[config.mk]
export PLATFORM = ihp-sg13g2
export DESIGN_NAME = mips_ctrl
export DESIGN_NICKNAME = d
export VERILOG_FILES = /design/src/rtl/mips_pkg.sv /design/src/rtl/mips_ctrl.sv
export SDC_FILE = /design/constraint.sdc
export NUM_CORES = 1
export LEC_CHECK = 0
export BUFFER_PORTS_ARGS = -buffer_cell sg13g2_buf_2
export CORE_AREA = 20 20 83 86
export DETAILED_ROUTE_END_ITERATION = 10
export DIE_AREA = 0 0 103 106
export PLACE_DENSITY_LB_ADDON = 0.08
export SETUP_SLACK_MARGIN = 0.05
export SLEW_MARGIN = 25
export SYNTH_ARGS = -nofsm -noshare
export SYNTH_HDL_FRONTEND = slang
export SYNTH_SLANG_ARGS = --single-unit
[constraint.sdc]
create_clock -name clk -period 1.9 [get_ports clk]
set_clock_uncertainty 0.15 [all_clocks]
set_input_delay 0.285 -clock clk [delete_from_list [all_inputs] [get_ports clk]]
set_output_delay 0.285 -clock clk [all_outputs]
set_load 0.01 [all_outputs]
[src/rtl/mips_pkg.sv]
// mips_pkg: opcode, funct and REGIMM rt encodings shared by the MIPS pipeline decoders.
package mips_pkg;
    localparam logic [5:0] OP_SPECIAL = 6'h00, OP_REGIMM = 6'h01, OP_J = 6'h02, OP_JAL = 6'h03;
    localparam logic [5:0] OP_BEQ = 6'h04, OP_BNE = 6'h05, OP_BLEZ = 6'h06, OP_BGTZ = 6'h07;
    localparam logic [5:0] OP_ADDI = 6'h08, OP_ADDIU = 6'h09, OP_SLTI = 6'h0A, OP_SLTIU = 6'h0B;
    localparam logic [5:0] OP_ANDI = 6'h0C, OP_ORI = 6'h0D, OP_XORI = 6'h0E, OP_LUI = 6'h0F;
    localparam logic [5:0] OP_LB = 6'h20, OP_LH = 6'h21, OP_LW = 6'h23, OP_LBU = 6'h24, OP_LHU = 6'h25;
    localparam logic [5:0] OP_SB = 6'h28, OP_SH = 6'h29, OP_SW = 6'h2B;
    localparam logic [5:0] FN_SLL = 6'h00, FN_SRL = 6'h02, FN_SRA = 6'h03;
    localparam logic [5:0] FN_SLLV = 6'h04, FN_SRLV = 6'h06, FN_SRAV = 6'h07;
    localparam logic [5:0] FN_JR = 6'h08, FN_JALR = 6'h09;
    localparam logic [5:0] FN_MFHI = 6'h10, FN_MTHI = 6'h11, FN_MFLO = 6'h12, FN_MTLO = 6'h13;
    localparam logic [5:0] FN_MULT = 6'h18, FN_MULTU = 6'h19, FN_DIV = 6'h1A, FN_DIVU = 6'h1B;
    localparam logic [5:0] FN_ADD = 6'h20, FN_ADDU = 6'h21, FN_SUB = 6'h22, FN_SUBU = 6'h23;
    localparam logic [5:0] FN_AND = 6'h24, FN_OR = 6'h25, FN_XOR = 6'h26, FN_NOR = 6'h27;
    localparam logic [5:0] FN_SLT = 6'h2A, FN_SLTU = 6'h2B;
    localparam logic [4:0] RT_BLTZ = 5'd0, RT_BGEZ = 5'd1;
endpackage

[src/rtl/mips_ctrl.sv]
// mips_ctrl: one-hot instruction decode of a MIPS word plus a sticky flag for unsupported encodings.
module mips_ctrl
    import mips_pkg::*;
(
    input  logic        clk,
    input  logic        reset,
    input  logic [31:0] I,
    output logic lb, lbu, lh, lhu, lw,
    output logic sb, sh, sw,
    output logic add, addu, sub, subu, slt, sltu,
    output logic mult, multu, div, divu,
    output logic sll, srl, sra, sllv, srlv, srav,
    output logic and_, or_, xor_, nor_,
    output logic addi, addiu, andi, ori, xori, lui, slti, sltiu,
    output logic beq, bne, blez, bgtz, bltz, bgez,
    output logic j, jal, jalr, jr,
    output logic mfhi, mflo, mthi, mtlo,
    output logic R,
    output logic illegal_now,
    output logic illegal
);
    logic [5:0] op, fn;
    logic [4:0] rt;
    logic       sp, ri, illegal_d, illegal_q;
    logic       unused_fields;

    assign op = I[31:26];
    assign rt = I[20:16];
    assign fn = I[5:0];
    assign sp = op == OP_SPECIAL;
    assign ri = op == OP_REGIMM;
    assign unused_fields = ^{I[25:21], I[15:6]};

    assign j     = op == OP_J;
    assign jal   = op == OP_JAL;
    assign beq   = op == OP_BEQ;
    assign bne   = op == OP_BNE;
    assign blez  = op == OP_BLEZ;
    assign bgtz  = op == OP_BGTZ;
    assign addi  = op == OP_ADDI;
    assign addiu = op == OP_ADDIU;
    assign slti  = op == OP_SLTI;
    assign sltiu = op == OP_SLTIU;
    assign andi  = op == OP_ANDI;
    assign ori   = op == OP_ORI;
    assign xori  = op == OP_XORI;
    assign lui   = op == OP_LUI;
    assign lb    = op == OP_LB;
    assign lh    = op == OP_LH;
    assign lw    = op == OP_LW;
    assign lbu   = op == OP_LBU;
    assign lhu   = op == OP_LHU;
    assign sb    = op == OP_SB;
    assign sh    = op == OP_SH;
    assign sw    = op == OP_SW;
    assign bltz  = ri && rt == RT_BLTZ;
    assign bgez  = ri && rt == RT_BGEZ;

    assign sll   = sp && fn == FN_SLL;
    assign srl   = sp && fn == FN_SRL;
    assign sra   = sp && fn == FN_SRA;
    assign sllv  = sp && fn == FN_SLLV;
    assign srlv  = sp && fn == FN_SRLV;
    assign srav  = sp && fn == FN_SRAV;
    assign jr    = sp && fn == FN_JR;
    assign jalr  = sp && fn == FN_JALR;
    assign mfhi  = sp && fn == FN_MFHI;
    assign mthi  = sp && fn == FN_MTHI;
    assign mflo  = sp && fn == FN_MFLO;
    assign mtlo  = sp && fn == FN_MTLO;
    assign mult  = sp && fn == FN_MULT;
    assign multu = sp && fn == FN_MULTU;
    assign div   = sp && fn == FN_DIV;
    assign divu  = sp && fn == FN_DIVU;
    assign add   = sp && fn == FN_ADD;
    assign addu  = sp && fn == FN_ADDU;
    assign sub   = sp && fn == FN_SUB;
    assign subu  = sp && fn == FN_SUBU;
    assign and_  = sp && fn == FN_AND;
    assign or_   = sp && fn == FN_OR;
    assign xor_  = sp && fn == FN_XOR;
    assign nor_  = sp && fn == FN_NOR;
    assign slt   = sp && fn == FN_SLT;
    assign sltu  = sp && fn == FN_SLTU;

    // Only SPECIAL encodings that write rd; jr and the HI/LO writers are excluded.
    assign R = add | addu | sub | subu | and_ | or_ | xor_ | nor_ | slt | sltu |
               sll | srl | sra | sllv | srlv | srav | mfhi | mflo | jalr;

    assign illegal_now = ~|{lb, lbu, lh, lhu, lw, sb, sh, sw,
                            add, addu, sub, subu, slt, sltu, mult, multu, div, divu,
                            sll, srl, sra, sllv, srlv, srav, and_, or_, xor_, nor_,
                            addi, addiu, andi, ori, xori, lui, slti, sltiu,
                            beq, bne, blez, bgtz, bltz, bgez, j, jal, jalr, jr,
                            mfhi, mflo, mthi, mtlo};

    always_comb illegal_d = illegal_q | illegal_now;

    always_ff @(posedge clk or posedge reset)
        if (reset) illegal_q <= 1'b0;
        else       illegal_q <= illegal_d;

    assign illegal = illegal_q;
endmodule

==> metrics.log, run 1 <==
INFO  metric groute.layer.metal4.usage = 0%
INFO  metric global_route_usage_sum = 5.24%
INFO  metric finalHoldViolations = 0
INFO  metric total_power = 0.0000886 W
INFO  metric drt_iter0_drc = 46
INFO  metric p_per_area = 52.3 nW/µm²
INFO  metric first_pass_iters = 4
INFO  metric layout-drive-gt1-share = 41.4%
INFO  metric metal2_usage = 13.2%
INFO  metric top_usage_layer = Metal2
INFO  metric finish.utilization = 44.9%
INFO  metric timing.reg2reg.setup_slack = 1360 ps
INFO  metric die_h = 106 µm
INFO  metric number_of_cells_traversed_by_the_worst_hold_path = 1
INFO  metric core_footprint = 3770 µm²
INFO  metric synthesis.yosys.warnings = 1
INFO  metric power.net_switching = 0.0000378 W
INFO  metric gp_congestion = 0.591
INFO  metric post-route-drc-count = 0
INFO  metric power.leakage = 136 nW
INFO  metric grt_first_pass_wirelength = 6.57 mm
INFO  metric detailroute.wirelength.metal4 = 32 µm
INFO  metric vias_in_the_first_global_route = 991
INFO  metric avgSynthCellArea = 9.61 µm²
INFO  metric timing.critical_path.arrival = 1290 ps
INFO  metric floorplan.initialDensity = 29.0%
INFO  metric postRouteAntennaNets = 0
INFO  metric setup_tns = 0 ps
INFO  metric vias = 969
INFO  metric ys.flop_type = sg13g2_dfrbpq_1
INFO  metric worstRegToRegCells = 1
INFO  metric achievable-frequency = 578 MHz
INFO  metric timing_worst_slew_pin_value = 197 ps
INFO  metric grt.overflow.total = 0
INFO  metric synth.lib_cells_used.distinct = 25
INFO  metric worst_r2r_endpoint = illegal
INFO  metric synth-seq-area-share = 4.47%
INFO  metric postSynthNetCount = 148
INFO  metric multi_input_gate_area = 922 µm²
INFO  metric power.internal = 0.0000507 W
INFO  metric min_period = 1730 ps
INFO  metric route.detailed.vias_per_inst = 5.21
INFO  metric worstReg2RegStart = illegal
INFO  metric hold_class = reg2reg
INFO  metric ir_drop = 0.000584 V
INFO  metric crit_start_category = input port
INFO  metric grt_antenna_before_repair = 0
INFO  metric status = complete, no violations
INFO  metric drt-wirelength-per-cell = 23.3 µm
INFO  metric synth.cell_area = 1100 µm²
INFO  metric timing.max_cap.violations = 0
INFO  metric global_route_track_usage_on_metal3 = 8.43%
INFO  metric std_cell_rows = 16
INFO  metric clk_pin_slew_worst_paths = 0 ps
INFO  metric finalWorstSetupSlack = 171 ps
INFO  metric min_period_over_period = 91.0%
INFO  metric rsz0062_at_grt = no
INFO  metric buffer_ports.inserted = 71
INFO  metric pg_seq = 0.0000256 W
INFO  metric combinational_group_power = 0.0000629 W
INFO  metric design.final.nets = 222
INFO  metric detail_route.wirelength.metal2 = 2.30 mm
INFO  metric boundaryPins = 87
INFO  metric cp_data_required_time = 1460 ps
INFO  metric combPwrFrac = 71.0%
INFO  metric pins_over_their_fanout_limit = 0
INFO  metric num-fill-cells = 260
INFO  metric worst_hold_path.endpoint = illegal
INFO  metric timing.max_slew.rel_slack = 92.1%
INFO  metric setup_viol = 0
INFO  metric antenna-diode-count = 0
INFO  metric largest_register_ff_count = 1
INFO  metric power_leader = combinational logic
INFO  metric seq_power_share = 28.9%
INFO  metric clk_latency = 0 ps
INFO  metric nWellTaps = 0
INFO  metric placement.setup.worst_slack = 156 ps
INFO  metric timing.final.max_slew_violations = 0
INFO  metric synth-seq-cells = 1
INFO  metric syn-instance-count = 114
INFO  metric origin_of_the_worst_min_delay_path = illegal
INFO  metric timing.setup.critical_path_class = in2out
INFO  metric cts_setup_buffers = 0
INFO  metric die-area = 10900 µm²
INFO  metric critical_path_maximum_fanout = 8
INFO  metric fp.dieW = 103 µm
INFO  metric detailedPlacementHpwl = 3.90 mm
INFO  metric metal3WireLength = 2.01 mm
INFO  metric end_kind = primary output
INFO  metric netSwitchingFraction = 42.7%
INFO  metric routed_wl = 4.34 mm
INFO  metric grt_max_degree = 9
INFO  metric areaGrowthSynthToFinish = 54.5%
INFO  metric sequential_cell_area = 49.0 µm²
what timing repair did:
item,in CTS,in global routing
hold buffers,0,0
hold endpoints to repair,0,0
setup endpoints to repair,0,1
resized for setup,0,2
synth_stat cells (2+ instances only):
| master | instances | share of area (%) |
|---|---|---|
| sg13g2_nor4_2 | 3 | 6.0 |
| sg13g2_nor4_1 | 3 | 3.0 |
| sg13g2_or2_1 | 3 | 2.5 |
| sg13g2_nand2_1 | 9 | 6.0 |
| sg13g2_nand4_1 | 2 | 2.0 |
| sg13g2_o21ai_1 | 4 | 3.3 |
| sg13g2_nor2_1 | 42 | 28 |
| sg13g2_a221oi_1 | 2 | 2.6 |
| sg13g2_inv_1 | 5 | 2.5 |
| sg13g2_nor3_1 | 12 | 9.9 |
| sg13g2_buf_4 | 3 | 4.0 |
| sg13g2_nand3_1 | 3 | 2.5 |
| sg13g2_nand3b_1 | 2 | 2.3 |
| sg13g2_nor2b_1 | 4 | 3.3 |
| sg13g2_nand2b_1 | 7 | 5.8 |
routing by layer:
layer | up-vias | share of wire (%)
Metal1 | 526 | -
Metal2 | 431 | 53
Metal3 | 12 | 46
Metal4 | 0 | 0.74
Metal5 | - | 0
worst max-delay path: stages:
cell and delay (ps):
sg13g2_buf_2 100, sg13g2_nor4_2 200, sg13g2_nand2_1 110, sg13g2_or3_2 230
sg13g2_nand2b_2 150, sg13g2_nor3_1 110, sg13g2_buf_2 120
per-stage QoR:
step | area, µm² | hold slack [ps] | std cells
after floorplan | 1100 | 168 | 114
after global placement | 1690 | 145 | 186
after global routing | 1690 | 165 | 186
after detailed placement | 1690 | 154 | 186
after CTS | 1690 | 156 | 186
final | 1690 | 151 | 186
cell families after synthesis:
| group | count (synthesis) | synth area share, % |
|---|---|---|
| compound gates | 8 | 8.11 |
| buf+inv | 11 | 12.1 |
| simple gates | 94 | 75.3 |
| flops | 1 | 4.47 |
area by class of cell:
cell class	instances	share of cell area [%]
multi-input cells	102	54.4
inverters	5	1.61
repair buffers	78	41.1
flip-flops and latches	1	2.89
cells in the final DEF (no fill, tap or decap):
cell type        count
sg13g2_nand2_1       9
sg13g2_and2_1        1
sg13g2_nand2b_2      1
sg13g2_nand3_1       3
sg13g2_nor3_1       12
sg13g2_nor2b_1       4
sg13g2_nor4_2        3
sg13g2_nor2_2        1
sg13g2_nand2b_1      6
sg13g2_nand4_1       2
sg13g2_o21ai_1       4
sg13g2_or3_2         1
sg13g2_buf_1         7
sg13g2_a21o_1        1
sg13g2_inv_1         5
sg13g2_buf_2        71
sg13g2_nor4_1        3
sg13g2_a22oi_1       1
sg13g2_nand3b_1      2
sg13g2_dfrbpq_1      1
sg13g2_or2_1         3
sg13g2_a221oi_1      2
sg13g2_or4_1         1
sg13g2_nor2_1       42
power groups by stage:
stage | combinational, W | sequential [W] | clock [W]
after floorplan | 0.0000387 | 0.0000256 | 0
after global placement | 0.0000616 | 0.0000256 | 0
after detailed placement | 0.0000624 | 0.0000256 | 0
after CTS | 0.0000627 | 0.0000256 | 0
after global routing | 0.0000706 | 0.0000256 | 0
how the worst max path moves through the flow:
stage,from,endpoint,depth (start not counted)
after floorplan,I[27],and_,7
after global placement,I[26],and_,7
after detailed placement,I[26],and_,7
after CTS,I[26],and_,7
after global routing,I[26],and_,7
final,I[26],and_,7
No activity file was read; power rests on OpenSTA's default activity.
==> inputs of run 2 (changes only) <==
--- a/config.mk
+++ b/config.mk
@@ -5,7 +5,7 @@
 export SDC_FILE = /design/constraint.sdc
 export NUM_CORES = 1
 export LEC_CHECK = 0
-export BUFFER_PORTS_ARGS = -buffer_cell sg13g2_buf_2
+export BUFFER_PORTS_ARGS = -buffer_cell sg13g2_buf_1
 export CORE_AREA = 20 20 83 86
 export DETAILED_ROUTE_END_ITERATION = 10
 export DIE_AREA = 0 0 103 106
==> metrics.log, run 2 (same netlist as run 1, synthesis figures left out) <==
INFO  metric areaGrowthSynthToFinish = 42.7%
INFO  metric postCtsResizedCells = 0 (unchanged)
INFO  metric boundaryPins = 87 (unchanged)
INFO  metric layout-drive-gt1-share = 2.14% (-39 points)
INFO  metric power.leakage = 135 nW (-0.25%)
INFO  metric first_pass_iters = 4 (unchanged)
INFO  metric min_period_over_period = 92.5% (+1.5 points)
INFO  metric clk_latency = 0 ps (unchanged)
INFO  metric route.detailed.vias_per_inst = 5.11 (-1.9%)
INFO  metric gp_congestion = 0.596 (+0.85%)
INFO  metric end_kind = primary output
INFO  metric status = complete, no violations
INFO  metric timing.max_slew.rel_slack = 92.0% (-0.11 points)
INFO  metric worstReg2RegStart = illegal
INFO  metric power.net_switching = 0.0000378 W (-0.14%)
INFO  metric timing.critical_path.arrival = 1320 ps (+30 ps)
INFO  metric setup_viol = 0 (unchanged)
INFO  metric crit_start_category = input port
INFO  metric min_period = 1760 ps (+28.4 ps)
INFO  metric vias = 956 (-1.3%)
INFO  metric netSwitchingFraction = 45.1% (+2.4 points)
INFO  metric postRouteAntennaNets = 0 (unchanged)
INFO  metric detailedPlacementHpwl = 3.84 mm (-1.7%)
INFO  metric dpl.cell_count = 187 (+0.54%)
INFO  metric grt_max_degree = 9 (unchanged)
INFO  metric crit_path_max_incr_delay = 230 ps (about the same)
INFO  metric achievable-frequency = 569 MHz (-1.6%)
INFO  metric die-area = 10900 µm² (unchanged)
INFO  metric number_of_cells_traversed_by_the_worst_hold_path = 1 (unchanged)
INFO  metric combPwrFrac = 69.2% (-1.8 points)
INFO  metric std_cell_rows = 16 (unchanged)
INFO  metric drt_iter0_drc = 27 (-41%)
INFO  metric die_h = 106 µm (unchanged)
INFO  metric critical_path.startpoint = I[31]
INFO  metric grt_antenna_before_repair = 0 (unchanged)
INFO  metric timing.critical_path.buf_inv = 2 (unchanged)
INFO  metric origin_of_the_worst_min_delay_path = illegal
INFO  metric antenna-diode-count = 0 (unchanged)
INFO  metric routed_wl = 4.25 mm (-2.2%)
INFO  metric largest_register_ff_count = 1 (unchanged)
INFO  metric cp_data_required_time = 1460 ps (about the same)
INFO  metric worst_r2r_endpoint = illegal
INFO  metric total_power = 0.0000837 W (-5.5%)
INFO  metric final_common_cell = sg13g2_buf_1
INFO  metric grt_first_pass_wirelength = 6.62 mm (+0.65%)
INFO  metric global_route_usage_sum = 5.25% (+0.0096 points)
INFO  metric drt-wirelength-per-cell = 22.7 µm (-2.7%)
INFO  metric buffer_ports.inserted = 71 (unchanged)
INFO  metric worst_hold_path.endpoint = illegal
INFO  metric postCtsHoldBufs = 0 (unchanged)
INFO  metric finalHoldViolations = 0 (unchanged)
INFO  metric power.internal = 0.0000458 W (-9.6%)
INFO  metric critical_path.top_delay_family = simple AND/OR/NAND/NOR gates
INFO  metric design.final.nets = 223 (+0.45%)
INFO  metric num-fill-cells = 287 (+10%)
INFO  metric setup_tns = 0 ps (unchanged)
INFO  metric timing.critical_path.cells = buf_1 > nor4_2 > nand2_1 > or3_1 > nand2b_1 > nor3_1 > buf_1
INFO  metric p_per_area = 53.5 nW/µm² (+2.2%)
INFO  metric vias_in_the_first_global_route = 1007 (+1.6%)
INFO  metric seq_power_share = 30.6% (+1.7 points)
INFO  metric cts_setup_buffers = 0 (unchanged)
INFO  metric timing.max_cap.violations = 0 (unchanged)
INFO  metric timing.final.max_slew_violations = 0 (unchanged)
INFO  metric timing.reg2reg.setup_slack = 1370 ps (about the same)
INFO  metric hold_ws = 142 ps (-8.62 ps)
INFO  metric crit_path_top_cell_by_count = sg13g2_buf_1
INFO  metric post-route-drc-count = 0 (unchanged)
INFO  metric timing_worst_slew_pin_value = 200 ps (+2.80 ps)
INFO  metric clk_pin_slew_worst_paths = 0 ps (unchanged)
INFO  metric timing.setup.critical_path_class = in2out
INFO  metric power_leader = combinational logic
INFO  metric nWellTaps = 0 (unchanged)
INFO  metric combinational_group_power = 0.0000580 W (-7.8%)
INFO  metric floorplan.initialDensity = 29.0% (unchanged)
INFO  metric hold_class = reg2reg
INFO  metric critPathSlowestCell = sg13g2_or3_1
INFO  metric core_footprint = 3770 µm² (unchanged)
INFO  metric fp.dieW = 103 µm (unchanged)
INFO  metric pg_seq = 0.0000256 W (about the same)
INFO  metric mostFrequentLayoutCells = sg13g2_buf_1 (79), sg13g2_nor2_1 (42), sg13g2_nor3_1 (12)
INFO  metric rsz0062_at_grt = no
INFO  metric worstRegToRegCells = 1 (unchanged)
INFO  metric pins_over_their_fanout_limit = 0 (unchanged)
INFO  metric finish.utilization = 41.4% (-3.4 points)
INFO  metric critical_path_maximum_fanout = 7 (-1)
INFO  metric ir_drop = 0.000328 V (-44%)
INFO  metric grt.overflow.total = 0 (unchanged)
INFO  metric post_layout_nonfiller_instances = 187 (+0.54%)
run 2: metrics by stage:
stage | cell area (µm²) | setup WS, ps
floorplan | 1100 | 362
global placement | 1560 | 153
detailed placement | 1560 | 139
CTS | 1560 | 138
global route | 1560 | 51.5
finish | 1560 | 143
run 2: layer usage:
layer	GRT usage, %	share of wire [%]	wire, µm	vias to the layer above
Metal1	-	-	-	528
Metal2	13.1	52	2220	420
Metal3	8.59	47	1990	8
Metal4	0	0.73	31	0
Metal5	0	0	0	-
run 2: worst max path at each step:
stage | endpoint | slack, ps | cells past startpoint
final | and_ | 140 | 7
after global routing | and_ | 50 | 7
after CTS | and_ | 140 | 7
after detailed placement | and_ | 140 | 7
after global placement | and_ | 150 | 7
after floorplan | and_ | 360 | 7
run 2: layout make-up:
| class | instances | area (µm²) | share of cell area, % |
|---|---|---|---|
| multi-input cells | 102 | 914 | 58.5 |
| inverters | 5 | 27.2 | 1.74 |
| flip-flops and latches | 1 | 49.0 | 3.13 |
| repair buffers | 79 | 573 | 36.7 |
run 2: power groups by stage:
stage                     Clock [W]  Combinational (W)  Sequential (W)
after floorplan                   0          0.0000387       0.0000256
after detailed placement          0          0.0000580       0.0000256
after global placement            0          0.0000568       0.0000256
after CTS                         0          0.0000584       0.0000256
after global routing              0          0.0000654       0.0000256
==> inputs of run 3 (changes only) <==
--- a/config.mk
+++ b/config.mk
@@ -6,9 +6,12 @@
 export NUM_CORES = 1
 export LEC_CHECK = 0
 export BUFFER_PORTS_ARGS = -buffer_cell sg13g2_buf_1
-export CORE_AREA = 20 20 83 86
+export CAP_MARGIN = 10
+export CELL_PAD_IN_SITES_DETAIL_PLACEMENT = 1
+export CELL_PAD_IN_SITES_GLOBAL_PLACEMENT = 2
+export CORE_MARGIN = 20
+export CORE_UTILIZATION = 16
 export DETAILED_ROUTE_END_ITERATION = 10
-export DIE_AREA = 0 0 103 106
 export PLACE_DENSITY_LB_ADDON = 0.08
 export SETUP_SLACK_MARGIN = 0.05
 export SLEW_MARGIN = 25
==> metrics.log, run 3 (same netlist as run 1, synthesis figures left out) <==
INFO  metric postRouteAntennaNets = 0 (unchanged)
INFO  metric combinational_group_power = 0.0000595 W (+3%)
INFO  metric rsz0062_at_grt = no
INFO  metric cp_data_required_time = 1460 ps (about the same)
INFO  metric timing_worst_slew_pin_value = 264 ps (+63.9 ps)
INFO  metric finalWorstSetupSlack = 210 ps (+67.6 ps)
INFO  metric timing.final.max_slew_violations = 0 (unchanged)
INFO  metric grt_antenna_before_repair = 0 (unchanged)
INFO  metric first_pass_iters = 4 (unchanged)
INFO  metric critical_path_maximum_fanout = 6 (-1)
INFO  metric min_period_over_period = 88.9% (-3.6 points)
INFO  metric p_per_area = 54.4 nW/µm² (+1.6%)
INFO  metric global_route_track_usage_on_metal3 = 5.54% (-3.1 points)
INFO  metric final_common_cell = sg13g2_buf_1
INFO  metric die-area = 15100 µm² (+38%)
INFO  metric post-route-drc-count = 0 (unchanged)
INFO  metric setup_viol = 0 (unchanged)
INFO  metric power.net_switching = 0.0000393 W (+4.2%)
INFO  metric nWellTaps = 0 (unchanged)
INFO  metric power.internal = 0.0000458 W (about the same)
INFO  metric clk_pin_slew_worst_paths = 0 ps (unchanged)
INFO  metric worstRegToRegCells = 1 (unchanged)
INFO  metric grt_max_degree = 9 (unchanged)
INFO  metric buffer_ports.inserted = 71 (unchanged)
INFO  metric crit_start_category = input port
INFO  metric die_h = 123 µm (+16%)
INFO  metric fp.dieW = 123 µm (+19%)
INFO  metric groute.layer.metal4.usage = 0% (unchanged)
INFO  metric grt.overflow.total = 0 (unchanged)
INFO  metric pg_seq = 0.0000256 W (about the same)
INFO  metric status = complete, no violations
INFO  metric metal2_usage = 13.2% (+0.11 points)
INFO  metric route.detailed.vias_per_inst = 5.07 (-0.74%)
INFO  metric boundaryPins = 87 (unchanged)
INFO  metric power.leakage = 292 nW (+120%)
INFO  metric sequential_cell_area = 49.0 µm² (unchanged)
INFO  metric power_leader = combinational logic
INFO  metric grt_first_pass_wirelength = 7.72 mm (+17%)
INFO  metric detailedPlacementHpwl = 4.58 mm (+19%)
INFO  metric timing.critical_path.arrival = 1250 ps (-70 ps)
INFO  metric postCtsResizedCells = 0 (unchanged)
INFO  metric timing.max_slew.rel_slack = 89.5% (-2.5 points)
INFO  metric antenna-diode-count = 0 (unchanged)
INFO  metric layout-drive-gt1-share = 2.13% (-0.011 points)
INFO  metric end_kind = primary output
INFO  metric timing.setup.critical_path_class = in2out
INFO  metric core_footprint = 6550 µm² (+74%)
INFO  metric design.final.nets = 224 (+0.45%)
INFO  metric top_usage_layer = Metal2
INFO  metric ir_drop = 0.000304 V (-7.3%)
INFO  metric hold_class = reg2reg
INFO  metric postCtsHoldBufs = 0 (unchanged)
INFO  metric combPwrFrac = 69.7% (+0.5 points)
INFO  metric drt-wirelength-per-cell = 27.0 µm (+19%)
INFO  metric cts_setup_buffers = 0 (unchanged)
INFO  metric largest_register_ff_count = 1 (unchanged)
INFO  metric netSwitchingFraction = 46.0% (+0.92 points)
INFO  metric drt_iter0_drc = 53 (+96%)
INFO  metric seq_power_share = 30.0% (-0.6 points)
INFO  metric floorplan.initialDensity = 16.7% (-12 points)
INFO  metric timing.reg2reg.setup_slack = 1370 ps (about the same)
INFO  metric setup_tns = 0 ps (unchanged)
INFO  metric finalHoldViolations = 0 (unchanged)
INFO  metric global_route_usage_sum = 4.42% (-0.83 points)
INFO  metric vias_in_the_first_global_route = 1055 (+4.8%)
INFO  metric areaGrowthSynthToFinish = 43.4%
INFO  metric min_period = 1690 ps (-67.6 ps)
INFO  metric multi_input_gate_area = 914 µm² (unchanged)
INFO  metric gp_congestion = 0.528 (-11%)
INFO  metric timing.max_cap.violations = 0 (unchanged)
INFO  metric clk_latency = 0 ps (unchanged)
INFO  metric std_cell_rows = 21 (+5)
INFO  metric num-fill-cells = 555 (+93%)
INFO  metric mostFrequentLayoutCells = sg13g2_buf_1 (80), sg13g2_nor2_1 (42), sg13g2_nor3_1 (12)
INFO  metric placement.setup.worst_slack = 190 ps (+51.0 ps)
INFO  metric pins_over_their_fanout_limit = 0 (unchanged)
INFO  metric achievable-frequency = 592 MHz (+4.0%)
INFO  metric number_of_cells_traversed_by_the_worst_hold_path = 1 (unchanged)
INFO  metric routed_wl = 5.08 mm (+20%)
INFO  metric vias = 954 (-0.21%)
[run 3: worst paths after layout]
| check | start | end |
|---|---|---|
| min in group asynchronous | reset | illegal |
| hold reg to reg | illegal | illegal |
| hold / removal | illegal | illegal |
| setup / recovery | I[31] | addu |
| setup reg to reg | illegal | illegal |
| max in group asynchronous | reset | illegal |
[run 3: critical path, cell delays in order]
cell	delay [ps]
sg13g2_buf_1	110
sg13g2_nor4_2	200
sg13g2_nand2_1	110
sg13g2_or3_1	160
sg13g2_buf_1	130
sg13g2_nor4_1	140
sg13g2_buf_1	130
[run 3: area by class of cell]
class | instances | share of cell area (%)
Inverter | 5 | 1.73
Multi-Input combinational cell | 102 | 58.2
Timing Repair Buffer | 80 | 37.0
Sequential cell | 1 | 3.12
[run 3: power by group through the flow]
stage | Combinational [W] | Clock (W) | Sequential (W)
after detailed placement | 0.0000606 | 0 | 0.0000256
after global placement | 0.0000591 | 0 | 0.0000256
after floorplan | 0.0000387 | 0 | 0.0000256
after global routing | 0.0000680 | 0 | 0.0000256
after CTS | 0.0000608 | 0 | 0.0000256
[run 3: routing by layer]
layer / up-vias / wire, µm
Metal1: 534 / -
Metal2: 416 / 3200
Metal3: 4 / 1870
Metal4: 0 / 15
Metal5: - / 0
[run 3: per-stage QoR]
step	util [%]	cells	power (W)	cell area, µm²	hold slack (ps)
2_1_floorplan	-	114	0.0000644	1100	168
3_3_place_gp	24.0	188	0.0000848	1570	144
3_5_place_dp	24.0	188	0.0000863	1570	153
4_1_cts	24.0	188	0.0000864	1570	154
5_1_grt	24.0	188	0.0000936	1570	179
6_report	24.0	188	0.0000854	1570	149
